**config.mk**
```make
export PLATFORM = asap7
export DESIGN_NAME = rotor_stepper_n
export DESIGN_NICKNAME = d
export VERILOG_FILES = /design/src/rtl/rotor_stepper_n.sv
export SDC_FILE = /design/constraint.sdc
export NUM_CORES = 1
export LEC_CHECK = 0
export ABC_AREA = 1
export BUFFER_PORTS_ARGS = -buffer_cell BUFx2_ASAP7_75t_R
export CAP_MARGIN = 20
export CORE_MARGIN = 2.5
export CORE_UTILIZATION = 55
export CORNER = BC
export CTS_CLUSTER_SIZE = 25
export DETAILED_ROUTE_END_ITERATION = 16
export PLACE_DENSITY = 0.91
export SYNTH_ARGS = -nofsm -noshare
export SYNTH_HDL_FRONTEND = slang
export SYNTH_SLANG_ARGS = --single-unit
```
**constraint.sdc**
```tcl
# times in ps, capacitances in fF
create_clock -name clk -period 740 [get_ports clk]
set_input_delay 148 -clock clk [delete_from_list [all_inputs] [get_ports clk]]
set_output_delay 148 -clock clk [all_outputs]
set_load 0.5 [all_outputs]
```
**src/rtl/rotor_stepper_n.sv**
```systemverilog
// rotor_stepper_n: parametrised Enigma rotor-position engine with multi-notch stepping and LIFO undo.
// Latency: a command is accepted in one cycle, then runs one step or undo per cycle; done is registered with the last operation.
// Backpressure: cmd_ready is high only while idle with no load pending; load aborts any running command.
// Ports:
//   clk, rst           clock and asynchronous active-high reset
//   load, pos_load     load start positions (rotor i at [i*POS_W +: POS_W]), clear history, abort command
//   notch_mask         bit [i*ALPHA+p] marks a notch of stepping rotor i at position p
//   cmd_valid/ready    command handshake; cmd_dir 0 = step, 1 = undo; cmd_count = number of operations
//   pos                registered rotor positions
//   busy, done         command running / one-cycle completion pulse
//   err_underflow      one-cycle pulse when an undo finds the history empty
//   hist_count         number of valid history entries
module rotor_stepper_n #(
  parameter int NUM_ROTORS = 4,
  parameter int NUM_STEP   = 3,
  parameter int ALPHA      = 26,
  parameter int POS_W      = 5,
  parameter int HIST_DEPTH = 16,
  parameter int CNT_W      = 8
) (
  input  logic                          clk,
  input  logic                          rst,
  input  logic                          load,
  input  logic [NUM_ROTORS*POS_W-1:0]   pos_load,
  input  logic [NUM_STEP*ALPHA-1:0]     notch_mask,
  input  logic                          cmd_valid,
  output logic                          cmd_ready,
  input  logic                          cmd_dir,
  input  logic [CNT_W-1:0]              cmd_count,
  output logic [NUM_ROTORS*POS_W-1:0]   pos,
  output logic                          busy,
  output logic                          done,
  output logic                          err_underflow,
  output logic [$clog2(HIST_DEPTH+1)-1:0] hist_count
);

  localparam int HC_W  = $clog2(HIST_DEPTH + 1);
  localparam int PTR_W = $clog2(HIST_DEPTH);
  localparam int PW    = NUM_ROTORS * POS_W;

  typedef enum logic {IDLE = 1'b0, RUN = 1'b1} state_t;

  state_t state, state_nx;

  // Datapath state
  logic [PW-1:0]       pos_q;
  logic [NUM_STEP-1:0] hist_mem [HIST_DEPTH];
  logic [PTR_W-1:0]    wr_ptr;      // next slot to write; newest entry sits at wr_ptr-1
  logic [HC_W-1:0]     hist_cnt;
  logic                dir_q;
  logic [CNT_W-1:0]    remaining;
  logic                done_q;
  logic                err_q;

  // FSM-derived strobes
  logic accept;
  logic do_step;
  logic do_undo;
  logic underflow_hit;
  logic hist_empty;

  // Step/undo datapath
  logic [NUM_STEP-1:0] at_notch;
  logic [NUM_STEP-1:0] step_mask;
  logic [NUM_STEP-1:0] pop_mask;
  logic [PW-1:0]       pos_fwd;
  logic [PW-1:0]       pos_bwd;
  logic [PW-1:0]       pos_sane;

  assign hist_empty = (hist_cnt == '0);

  // ---------------------------------------------------------------------------
  // FSM: state register
  // ---------------------------------------------------------------------------
  always_ff @(posedge clk or posedge rst) begin
    if (rst) begin
      state <= IDLE;
    end else begin
      state <= state_nx;
    end
  end

  // ---------------------------------------------------------------------------
  // FSM: next state
  // ---------------------------------------------------------------------------
  always_comb begin
    state_nx = state;
    if (load) begin
      state_nx = IDLE;
    end else begin
      case (state)
        IDLE: begin
          if (accept && (cmd_count != '0)) begin
            state_nx = RUN;
          end
        end
        RUN: begin
          // An undo against an empty history ends the command early.
          if (underflow_hit || (remaining == CNT_W'(1))) begin
            state_nx = IDLE;
          end
        end
        default: state_nx = IDLE;
      endcase
    end
  end

  // ---------------------------------------------------------------------------
  // FSM: outputs and operation strobes
  // ---------------------------------------------------------------------------
  always_comb begin
    cmd_ready     = (state == IDLE) && !load;
    busy          = (state == RUN);
    accept        = cmd_valid && cmd_ready;
    do_step       = (state == RUN) && !load && !dir_q;
    do_undo       = (state == RUN) && !load && dir_q && !hist_empty;
    underflow_hit = (state == RUN) && !load && dir_q && hist_empty;
  end

  // ---------------------------------------------------------------------------
  // Notch detection on the pre-step positions
  // ---------------------------------------------------------------------------
  always_comb begin
    at_notch = '0;
    for (int i = 0; i < NUM_STEP; i++) begin
      for (int p = 0; p < ALPHA; p++) begin
        if (pos_q[i*POS_W +: POS_W] == POS_W'(p)) begin
          at_notch[i] = notch_mask[i*ALPHA + p];
        end
      end
    end
  end

  // Rotor 0 always moves. A rotor moves when its right neighbour sits on a
  // notch; a middle rotor also moves when it sits on its own notch (double
  // step). The leftmost stepping rotor has no left neighbour to carry into,
  // so its own notch never matters.
  always_comb begin
    step_mask    = '0;
    step_mask[0] = 1'b1;
    for (int i = 1; i < NUM_STEP; i++) begin
      if (i < NUM_STEP - 1) begin
        step_mask[i] = at_notch[i-1] | at_notch[i];
      end else begin
        step_mask[i] = at_notch[i-1];
      end
    end
  end

  logic unused_last_notch;
  assign unused_last_notch = at_notch[NUM_STEP-1];

  // Forward positions: increment flagged rotors with wrap ALPHA-1 -> 0.
  always_comb begin
    pos_fwd = pos_q;
    for (int i = 0; i < NUM_STEP; i++) begin
      if (step_mask[i]) begin
        if (pos_q[i*POS_W +: POS_W] == POS_W'(ALPHA - 1)) begin
          pos_fwd[i*POS_W +: POS_W] = '0;
        end else begin
          pos_fwd[i*POS_W +: POS_W] = pos_q[i*POS_W +: POS_W] + POS_W'(1);
        end
      end
    end
  end

  // Undo positions: decrement rotors flagged by the newest history entry,
  // wrap 0 -> ALPHA-1.
  assign pop_mask = hist_mem[wr_ptr - PTR_W'(1)];

  always_comb begin
    pos_bwd = pos_q;
    for (int i = 0; i < NUM_STEP; i++) begin
      if (pop_mask[i]) begin
        if (pos_q[i*POS_W +: POS_W] == '0) begin
          pos_bwd[i*POS_W +: POS_W] = POS_W'(ALPHA - 1);
        end else begin
          pos_bwd[i*POS_W +: POS_W] = pos_q[i*POS_W +: POS_W] - POS_W'(1);
        end
      end
    end
  end

  // Out-of-alphabet load values collapse to 0. The extra compare bit keeps
  // the test correct when ALPHA == 2**POS_W.
  always_comb begin
    pos_sane = pos_load;
    for (int i = 0; i < NUM_ROTORS; i++) begin
      if ({1'b0, pos_load[i*POS_W +: POS_W]} >= (POS_W+1)'(ALPHA)) begin
        pos_sane[i*POS_W +: POS_W] = '0;
      end
    end
  end

  // ---------------------------------------------------------------------------
  // History storage: circular buffer, oldest entry overwritten when full.
  // ---------------------------------------------------------------------------
  always_ff @(posedge clk) begin
    if (do_step) begin
      hist_mem[wr_ptr] <= step_mask;
    end
  end

  // ---------------------------------------------------------------------------
  // Datapath registers
  // ---------------------------------------------------------------------------
  always_ff @(posedge clk or posedge rst) begin
    if (rst) begin
      pos_q     <= '0;
      wr_ptr    <= '0;
      hist_cnt  <= '0;
      dir_q     <= 1'b0;
      remaining <= '0;
      done_q    <= 1'b0;
      err_q     <= 1'b0;
    end else begin
      // Pulses by default; load leaves them low, which drops any pending done.
      done_q <= 1'b0;
      err_q  <= 1'b0;
      if (load) begin
        pos_q     <= pos_sane;
        wr_ptr    <= '0;
        hist_cnt  <= '0;
        remaining <= '0;
      end else begin
        if (accept) begin
          dir_q     <= cmd_dir;
          remaining <= cmd_count;
          if (cmd_count == '0) begin
            done_q <= 1'b1;
          end
        end

        if (do_step) begin
          pos_q     <= pos_fwd;
          wr_ptr    <= wr_ptr + PTR_W'(1);
          remaining <= remaining - CNT_W'(1);
          if (hist_cnt != HC_W'(HIST_DEPTH)) begin
            hist_cnt <= hist_cnt + HC_W'(1);
          end
          if (remaining == CNT_W'(1)) begin
            done_q <= 1'b1;
          end
        end

        if (do_undo) begin
          pos_q     <= pos_bwd;
          wr_ptr    <= wr_ptr - PTR_W'(1);
          hist_cnt  <= hist_cnt - HC_W'(1);
          remaining <= remaining - CNT_W'(1);
          if (remaining == CNT_W'(1)) begin
            done_q <= 1'b1;
          end
        end

        // Empty history: flag it, finish now, drop the rest of the count.
        if (underflow_hit) begin
          err_q     <= 1'b1;
          done_q    <= 1'b1;
          remaining <= '0;
        end
      end
    end
  end

  assign pos           = pos_q;
  assign done          = done_q;
  assign err_underflow = err_q;
  assign hist_count    = hist_cnt;

endmodule

```
==> flow_summary_export.csv, run 1 <==
group,metric,value,unit
outcome,status,"finished, final reports clean",
worst_setup_path,cp_common_cell,"NAND2x1",
synthesis,synth_cells,754,
job,drv_cap,0,
clock_network,clk_latency,48,ps
placed_design,portBuffers,113,
worst_setup_path,critPathKind,"input port to register",
synthesis,async_flop_share,0.562,
worst_setup_path,arrival,451,ps
worst_setup_path,crit_buf_inv,3,
synthesis,ys_types,41,
final_layout,num-nets-final,1010,
synthesis,seq_area_frac_synth,0.285,
route,wirelength,2040,µm
pwr,finalPower,731,µW
floorplan,die_area,310,µm²
final_layout,multiInputGateArea,53.5,µm²
route,drtIter0Drc,206,
global_route,grt_pass1_wl,3150,µm
worst_setup_path,cp_max_fo,25,
worst_setup_path,crit_path_start_kind,"input port",
sta,setup_viol,0,
sta,setup_tns,0,ps
clock_network,clk_pin_slew,18,ps
pwr,p_comb_frac,0.560,
global_route,grt_usage,0.0791,
global_route,grt_pass1_vias,6367,
global_route,grt_max_degree,26,
sta,max_freq,2.39,GHz
sta,hold_viol_final,0,
clock_network,cts_buffers,9,
worst_setup_path,critical_path.max_stage_delay,73,ps
route,drc,0,
final_layout,post-route-util,0.658,
pwr,ir_drop,2570,µV
worst_setup_path,cp.required,774,ps
pwr,powerDensity,7300,nW/µm²
clock_network,clk_path_buf_depth,2,
pwr,seq_power_share,0.290,
final_layout,fill_cells,777,
route,dr_wl_m3,937,µm
pwr,swShare,0.475,
clock_network,ctsHtreeMaxLevel,3,
route,wl_m4,319,µm
worst_setup_path,crit_chain,"BUFx2, NOR2x2, AND2x4, INVx2, AO21x1, INVx3, NAND2x1, NOR2x1, NAND2x1, NAND2x1, NOR2x1, AOI21x1, NAND2x1, NAND2x1",
floorplan,die_width,17.6,µm
floorplan,rows,45,
worst_setup_path,crit_family,"simple AND/OR/NAND/NOR gates",
clock_network,cts_root_buf,"BUFx4",
route,drtAntennaViolNets,0,
synthesis,ys_seq_elements,73,
final_layout,final_layout_size_suffix_gt1_frac,0.242,
synthesis,synth.area.top_cells,"DFFASRHQNx1 18%, DFFHQNx1 11%, NOR2x1 9.7%",
clock_network,post_cts_resize_count,0,
floorplan,ios,140,
route,drt-m2-wl,690,µm
sta,drv_slew,0,
pwr,internal_power,384,µW
floorplan,initial_utilization,0.574,
synthesis,yosys.area.top_type,"DFFASRHQNx1",
pwr,p_leak,56.4,nW
synthesis,syn_area_per_cell,0.116,µm²
synthesis,ys.flop_type,"DFFASRHQNx1",
global_route,overflow,0,
clock_network,cts_setup_buffers,0,
sta,slew_headroom,0.472,
floorplan,die_h,17.6,µm
floorplan,core-area,152,µm²
clock_network,numClockSinks,73,
hold_path,hold_path.class,"register to register",
sta,tightest_slew,169,ps
placed_design,dpl.hpwl,1630,µm
sta,final.period_utilization,0.565,
sta,fin_crit,418,ps
synthesis,synth_top_area_frac,0.178,
worst_setup_path,critPathCaptureType,"register",
route,avgRoutedWirePerCell,2.05,µm
sta,rsz0062_at_grt,"false",
placed_design,post_dp_cell_area,98.4,µm²
pwr,p_sw,347,µW
clock_network,cts_tree,"built",
final_layout,seq_area,24.9,µm²
synthesis,syn_area,87.3,µm²
final_layout,syn_to_final_growth,14.8,%
route,first_pass_iters,4,
synthesis,yosysWarnings,1,
clock_network,cts-hold-fix-buffers,0,
final_layout,diodes,0,
sta,clock_skew,3.26,ps
route,routed_via_density,7.01,
final_layout,finalInstanceArea,100,µm²
pwr,clkPwrFrac,0.150,
worst_setup_path,cp_slowest_cell,"AO21x1",
route,vias,6965,
placed_design,gp_congestion,0.598,
## worst reg2reg max path: cells and delay by family, from the launching register on
family | cells | stage delay (ps)
flops | 1 | 59
compound gates | 2 | 97
buf+inv | 3 | 80
simple gates | 8 | 103
## stage by stage
stage	hold slack, ps	cells	setup slack [ps]
final	42.9	994	322
after global routing	43.4	994	317
after CTS	42.8	994	331
after detailed placement	42.1	978	282
after global placement	42.1	976	284
after floorplan	40.2	794	398
## final cells by class
cell class,count,area share
multi-input combinational,513,0.534
sequential,73,0.248
timing repair buffer,115,0.0871
inverter,146,0.0681
tap,90,0.0262
tie,41,0.0179
clock buffer,12,0.0154
clock inverter,4,0.00291
## final timing paths
path                                  endpoint  cells after the start  slack [ps]                 from
setup / recovery            pos[7]$_DFFE_PP0P_                     14         322                 load
hold / removal             pos[12]$_DFFE_PP0P_                      1          43  pos[12]$_DFFE_PP0P_
setup reg to reg            pos[7]$_DFFE_PP0P_                     13         389    dir_q$_DFFE_PP0P_
hold reg to reg            pos[12]$_DFFE_PP0P_                      1          43  pos[12]$_DFFE_PP0P_
max in group asynchronous   pos[8]$_DFFE_PP0P_                      4         571                  rst
min in group asynchronous  pos[17]$_DFFE_PP0P_                      2         102                  rst
## placed cells by master, fill, tap and decap left out, drive strengths merged, types with 4 or more instances in the layout
cell type  count
AO22          14
AND5           4
OA21          16
AND4           4
NOR3          14
AND2          22
AOI21         13
XOR2          14
DFFASRHQN     41
DFFHQN        32
NOR2         103
OAI22         12
TIEHI         41
AO221          5
AO32          15
AND3          57
NAND2         81
INV          150
AO21          79
OAI21         25
AOI22          5
NAND3         20
BUF          127
## layer usage
metal  up-vias  part of all wire  global-route usage
M6           0                 0                   0
M4          68              0.16              0.0372
M7           -                 0                   0
M3         527              0.46               0.150
M5           0             0.043              0.0276
M2        3644              0.34               0.172
M1        2726                 -                   -
## Yosys cell counts, drive strengths merged (15+ instances only)
cell / count
OAI21: 25
DFFHQN: 32
OA21: 16
NOR2: 103
INV: 146
NAND3: 20
NAND2: 81
AO32: 15
BUF: 21
AND3: 57
AO21: 79
DFFASRHQN: 41
AND2: 22
## flip-flops by register name, summed over array words and instances (netlist names)
signal / count
hist_count: 5
done: 1
dir_q: 1
busy: 1
hist_mem: 32
err_underflow: 1
wr_ptr: 4
remaining: 8
pos: 20
## power groups by stage
stage	registers, mW	clock network (mW)	logic (mW)
after CTS	0.211	0.111	0.409
final	0.212	0.110	0.409
after global routing	0.213	0.116	0.428
after floorplan	0.202	0	0.369
after global placement	0.215	0	0.403
after detailed placement	0.216	0	0.408
## cells by family (layout without fill, tap and decap cells)
group | Yosys count | after routing | synth area share
other cells | 1 | 41 | 0.000501
simple gates | 311 | 311 | 0.355
flops | 73 | 73 | 0.285
xor+xnor | 15 | 15 | 0.0276
compound gates | 187 | 187 | 0.231
buf+inv | 167 | 277 | 0.102
(Power assumes the default switching activity.)
==> run 2, diff against run 1 <==
--- a/config.mk
+++ b/config.mk
@@ -9,11 +9,11 @@
 export BUFFER_PORTS_ARGS = -buffer_cell BUFx2_ASAP7_75t_R
 export CAP_MARGIN = 20
 export CORE_MARGIN = 2.5
-export CORE_UTILIZATION = 55
+export CORE_UTILIZATION = 51
 export CORNER = BC
 export CTS_CLUSTER_SIZE = 25
 export DETAILED_ROUTE_END_ITERATION = 16
-export PLACE_DENSITY = 0.91
+export PLACE_DENSITY = 0.89
 export SYNTH_ARGS = -nofsm -noshare
 export SYNTH_HDL_FRONTEND = slang
 export SYNTH_SLANG_ARGS = --single-unit
==> constraint.sdc (replaced) <==
# times in ps, capacitances in fF
create_clock -name clk -period 360 [get_ports clk]
set_input_delay 72 -clock clk [delete_from_list [all_inputs] [get_ports clk]]
set_output_delay 72 -clock clk [all_outputs]
set_load 0.5 [all_outputs]
==> run 2 against run 1 <==
  * Die area grew 5.6%
  * Largest cell class unchanged
  * Power grew 110%
  * Highest routed layer unchanged
  * Combinational power up 100%
==> flow_summary_export.csv, run 2 (synthesized netlist as in run 1, its figures left out) <==
group,metric,value,unit
route,drc,0,
worst_setup_path,crit_family,"simple AND/OR/NAND/NOR gates",
placed_design,portBuffers,113,
worst_setup_path,r2r_start,"pos[2]$_DFFE_PP0P_",
clock_network,cts_buffers,9,
sta,drv_slew,0,
final_layout,largest_reg_flops,32,
final_layout,final_common_cell,"INVx1",
sta,setup_viol,0,
route,drtIter0Drc,217,
outcome,status,"finished, final reports clean",
final_layout,syn_to_final_growth,15.2,%
final_layout,regMostFlops,"hist_mem",
worst_setup_path,crit_path_start_kind,"register",
pwr,p_comb_frac,0.554,
clock_network,cts-hold-fix-buffers,0,
pwr,ir_drop,5260,µV
floorplan,initial_utilization,0.529,
pwr,seq_power_share,0.288,
worst_setup_path,crit_chain,"NAND2x1, INVx3, NAND2x1, NOR2x1, NOR2x1, NAND2x1, NOR3x1, AOI21x1, NOR2x1, NAND3x2, OAI21x1, NAND2x1, NAND2x1",
pwr,internal_power,800,µW
worst_setup_path,critPathKind,"register to register",
worst_setup_path,critPathCaptureType,"register",
sta,final.period_utilization,0.837,
final_layout,num-nets-final,1015,
clock_network,numClockSinks,73,
placed_design,gp_congestion,0.597,
worst_setup_path,cp.required,393,ps
global_route,grt_pass1_vias,6315,
route,first_pass_iters,4,
pwr,powerDensity,15000,nW/µm²
floorplan,rows,47,
final_layout,final_layout_size_suffix_gt1_frac,0.246,
sta,rsz0062_at_grt,"false",
worst_setup_path,crit_buf_inv,1,
pwr,p_sw,713,µW
clock_network,clk_latency,48,ps
placed_design,post_dp_cell_area,98.6,µm²
pwr,finalPower,1.51,mW
placed_design,dpl.hpwl,1650,µm
route,routed_via_density,6.91,
floorplan,die_area,327,µm²
pwr,swShare,0.471,
route,drtAntennaViolNets,0,
sta,hold_viol_final,0,
floorplan,ios,140,
sta,tightest_slew,136,ps
global_route,grt_pass1_wl,3170,µm
global_route,overflow,0,
global_route,grt_max_degree,23,
final_layout,diodes,0,
floorplan,die_width,18.1,µm
final_layout,seq_area,24.9,µm²
clock_network,cts_setup_buffers,0,
final_layout,multiInputGateArea,53.5,µm²
floorplan,core-area,165,µm²
worst_setup_path,critical_path.max_stage_delay,75,ps
clock_network,cts_root_buf,"BUFx4",
job,drv_cap,0,
clock_network,post_cts_resize_count,0,
pwr,p_leak,56.8,nW
final_layout,fill_cells,868,
final_layout,fin_cells,1003,
clock_network,cts_tree,"built",
route,vias,6926,
sta,setup_tns,0,ps
clock_network,ctsHtreeMaxLevel,3,
global_route,grt_usage,0.0748,
clock_network,clk_path_buf_depth,2,
worst_setup_path,cp_slowest_cell,"DFFASRHQNx1",
hold_path,worstHoldStart,"pos_load[15]",
route,avgRoutedWirePerCell,2.02,µm
route,wirelength,2030,µm
final_layout,finalInstanceArea,101,µm²
placed_design,dp.cells,987,
worst_setup_path,arrival,335,ps
pwr,clkPwrFrac,0.158,
worst_setup_path,cp_max_fo,17,
clock_network,clk_pin_slew,19,ps
final_layout,final_cell_mix,"129 x INVx1, 114 x BUFx2, 97 x NOR2x1",
sta,fin_crit,301,ps
sta,slew_headroom,0.576,
worst_setup_path,cp_common_cell,"NAND2x1",
floorplan,die_h,18.1,µm
worst_setup_path,startpoint,"pos[2]$_DFFE_PP0P_",
sta,clock_skew,3.23,ps
sta,max_freq,3.32,GHz
hold_path,hold_path.class,"input port to register",
## run 2: per-stage QoR
stage	util	setup slack, ps	hold WS [ps]
3_5_place_dp	0.597	51.3	41.8
3_3_place_gp	0.597	53.0	42.3
2_1_floorplan	-	93.6	40.2
6_report	0.609	58.7	34.5
4_1_cts	0.609	60.7	33.3
5_1_grt	0.609	50.9	31.8
## run 2: per-layer routing
layer / wire [µm] / GRT usage
M2: 707 / 0.167
M4: 309 / 0.0360
M7: 0 / 0
M3: 924 / 0.138
M6: 0 / 0
M5: 85 / 0.0256
## run 2: path summary, 6_finish.rpt
kind | depth (start not counted) | slack [ps] | endpoint
max in group asynchronous | 3 | 229 | pos[8]$_DFFE_PP0P_
max reg2reg | 13 | 59 | pos[9]$_DFFE_PP0P_
min in group asynchronous | 2 | 54 | remaining[3]$_DFFE_PP0P_
min | 2 | 35 | pos[15]$_DFFE_PP0P_
min reg2reg | 1 | 43 | remaining[5]$_DFFE_PP0P_
max | 13 | 59 | pos[9]$_DFFE_PP0P_
## run 2: cell type report
| cell class | count | share of cell area |
|---|---|---|
| Inverter | 146 | 0.0678 |
| Tie cell | 41 | 0.0178 |
| Clock inverter | 4 | 0.00290 |
| Timing Repair Buffer | 120 | 0.0880 |
| Clock buffer | 12 | 0.0165 |
| Tap cell | 94 | 0.0273 |
| Sequential cell | 73 | 0.247 |
| Multi-Input combinational cell | 513 | 0.532 |
## run 2: power groups by stage
stage               sequential, mW  combinational, mW  clock [mW]
floorplan                    0.415              0.759           0
global placement             0.444              0.829           0
detailed placement           0.444              0.837           0
CTS                          0.436              0.839       0.240
global route                 0.440              0.878       0.249
finish                       0.436              0.838       0.239
==> run 3, diff against run 2 <==
--- a/config.mk
+++ b/config.mk
@@ -5,7 +5,7 @@
 export SDC_FILE = /design/constraint.sdc
 export NUM_CORES = 1
 export LEC_CHECK = 0
-export ABC_AREA = 1
+export ABC_AREA = 0
 export BUFFER_PORTS_ARGS = -buffer_cell BUFx2_ASAP7_75t_R
 export CAP_MARGIN = 20
 export CORE_MARGIN = 2.5
==> constraint.sdc (replaced) <==
# times in ps, capacitances in fF
create_clock -name clk -period 260 [get_ports clk]
set_input_delay 52 -clock clk [delete_from_list [all_inputs] [get_ports clk]]
set_output_delay 52 -clock clk [all_outputs]
set_load 0.5 [all_outputs]
==> run 3 against run 2 <==
  * Power is 29% higher
  * Core utilization increased by 3.2 points
  * Design area increased by 1.4%
  * The flow now finishes with violations (negative setup slack)
  * First-iteration DRC count rose by 44%
  * Largest cell class unchanged
==> flow_summary_export.csv, run 3 <==
group,metric,value,unit
outcome,status,"finished with violations",
outcome,violations,"negative setup slack",
sta,fin_crit,261,ps
route,routed_via_density,7.72,
sta,hold_viol_final,0,
floorplan,die_h,17.9,µm
global_route,overflow,0,
route,vias,7555,
synthesis,seq_area_frac_synth,0.295,
sta,hold_ws,16.9,ps
placed_design,dpl.hpwl,1660,µm
clock_network,ctsHtreeMaxLevel,3,
synthesis,ys.flop_type,"DFFASRHQNx1",
synthesis,synth_cells,691,
clock_network,clk_latency,48,ps
pwr,p_leak,62.1,nW
final_layout,final_common_cell,"BUFx2",
worst_setup_path,arrival,295,ps
final_layout,final_cell_mix,"117 x BUFx2, 70 x NAND2x1, 68 x AO21x1",
floorplan,die_width,17.9,µm
sta,slew_headroom,0.667,
worst_setup_path,cp.required,294,ps
worst_setup_path,critPathKind,"register to register",
global_route,grt_pass1_vias,6612,
clock_network,cts_tree,"built",
final_layout,syn_to_final_growth,20.8,%
clock_network,cts_buffers,9,
floorplan,die_area,319,µm²
final_layout,diodes,0,
synthesis,yosysWarnings,1,
floorplan,core-area,159,µm²
sta,final.period_utilization,1.00,
clock_network,numClockSinks,73,
synthesis,async_flop_share,0.562,
sta,worst_slack,-0.620,ps
sta,tightest_slew,107,ps
clock_network,cts_root_buf,"BUFx4",
sta,max_freq,3.84,GHz
sta,drv_slew,0,
global_route,grt_max_degree,42,
global_route,grt_pass1_wl,3300,µm
final_layout,fin_cells,978,
final_layout,seq_area,24.9,µm²
placed_design,post-place-ws,-1.73,ps
route,drtAntennaViolNets,0,
floorplan,ios,140,
final_layout,num-nets-final,992,
synthesis,syn_area_per_cell,0.122,µm²
clock_network,cts-hold-fix-buffers,0,
synthesis,yosys.area.top_type,"DFFASRHQNx1",
job,drv_cap,0,
worst_setup_path,rr_endpoint,"pos[5]$_DFFE_PP0P_",
synthesis,ys_types,43,
route,wirelength,2170,µm
final_layout,post-route-util,0.641,
worst_setup_path,critPathCaptureType,"register",
synthesis,synth.area.top_cells,"DFFASRHQNx1 18%, DFFHQNx1 11%, OA21x2 8.0%",
worst_setup_path,cp_max_fo,9,
route,drc,0,
pwr,powerDensity,19200,nW/µm²
route,avgRoutedWirePerCell,2.21,µm
placed_design,portBuffers,113,
global_route,grt_usage,0.0778,
final_layout,fill_cells,817,
worst_setup_path,r2r_start,"pos[0]$_DFFE_PP0P_",
clock_network,clk_path_buf_depth,2,
route,drtIter0Drc,313,
worst_setup_path,crit_path_start_kind,"register",
route,first_pass_iters,4,
worst_setup_path,r2r_slack,-0.6,ps
sta,setup_viol,1,
synthesis,syn_area,84.4,µm²
pwr,ir_drop,5650,µV
sta,clock_skew,3.63,ps
sta,setup_tns,-0.620,ps
synthesis,ys_seq_elements,73,
sta,rsz0062_at_grt,"true",
floorplan,rows,46,
synthesis,synthTopCellsByCount,"70 x AO21x1, 70 x NAND2x1, 66 x OA21x2",
final_layout,largest_reg_flops,32,
final_layout,final_layout_size_suffix_gt1_frac,0.422,
worst_setup_path,worstSetupEndpoint,"pos[5]$_DFFE_PP0P_",
clock_network,clk_pin_slew,17,ps
hold_path,hold_path.class,"input port to register",
placed_design,dp.cells,947,
final_layout,multiInputGateArea,52.2,µm²
synthesis,synth_top_area_frac,0.184,
placed_design,gp_congestion,0.603,
worst_setup_path,startpoint,"pos[0]$_DFFE_PP0P_",
final_layout,regMostFlops,"hist_mem",
floorplan,initial_utilization,0.531,
worst_setup_path,worst_r2r_path_depth,10,
-- run 3: logic make-up after synthesis --
logic type,synth area share
flip-flops,0.295
AO/OA/AOI/OAI,0.342
buffers and inverters,0.0873
AND/OR/NAND/NOR,0.264
other,0.000518
XOR/XNOR,0.0114
-- run 3: routing by layer --
layer	vias up	GRT usage	wire length [µm]
M4	101	0.0265	288
M6	0	0	3
M2	3959	0.174	736
M5	2	0.0366	139
M1	2825	-	-
M7	-	0	0
M3	668	0.144	997
-- run 3: how the worst min path moves through the flow --
stage / from / endpoint / depth (start not counted)
global route: cmd_dir / dir_q$_DFFE_PP0P_ / 2
floorplan: hist_mem[0][0]$_DFFE_PP_ / hist_mem[0][0]$_DFFE_PP_ / 2
detailed placement: hist_mem[15][0]$_DFFE_PP_ / hist_mem[15][0]$_DFFE_PP_ / 2
CTS: cmd_dir / dir_q$_DFFE_PP0P_ / 2
global placement: hist_mem[9][0]$_DFFE_PP_ / hist_mem[9][0]$_DFFE_PP_ / 2
finish: pos_load[15] / pos[15]$_DFFE_PP0P_ / 2
-- run 3: cell type report --
cell class,instances,share of cell area
inverter,58,0.0269
multi-input combinational,504,0.512
tie,41,0.0176
timing repair buffer,194,0.158
sequential,73,0.244
clock buffer,13,0.0127
tap,92,0.0263
clock inverter,3,0.00215
-- run 3: per-stage QoR --
step           total power, mW  cell area [µm²]
6_report                  1.95              102
5_1_grt                   2.02              102
4_1_cts                   1.91              100
3_5_place_dp              1.65             98.9
3_3_place_gp              1.64             98.9
2_1_floorplan             1.44             86.1
-- run 3: worst max-delay path, cell delays in order (launching register included) --
cell and delay (ps):
DFFASRHQNx1 47, BUFx6f 20, AND2x2 19, AO221x1 20
OA31x2 20, OA31x2 17, AO221x1 24, OR4x1 31
BUFx6f 18, AO31x2 16, AOI22x1 10
-- run 3: power breakdown --
group / switching, mW / internal (mW) / leakage (nW)
registers: 0.0732 / 0.477 / 8.94
clock network: 0.149 / 0.119 / 1.10
logic: 0.559 / 0.576 / 52.0
total: 0.781 / 1.17 / 62.1
-- run 3: timing repair --
item                       4_1_cts  5_1_grt
setup endpoints to repair        7        8
setup buffers                    0       13
cloned                           0        2
gates resized for setup          2        8
pin swaps                        1        6
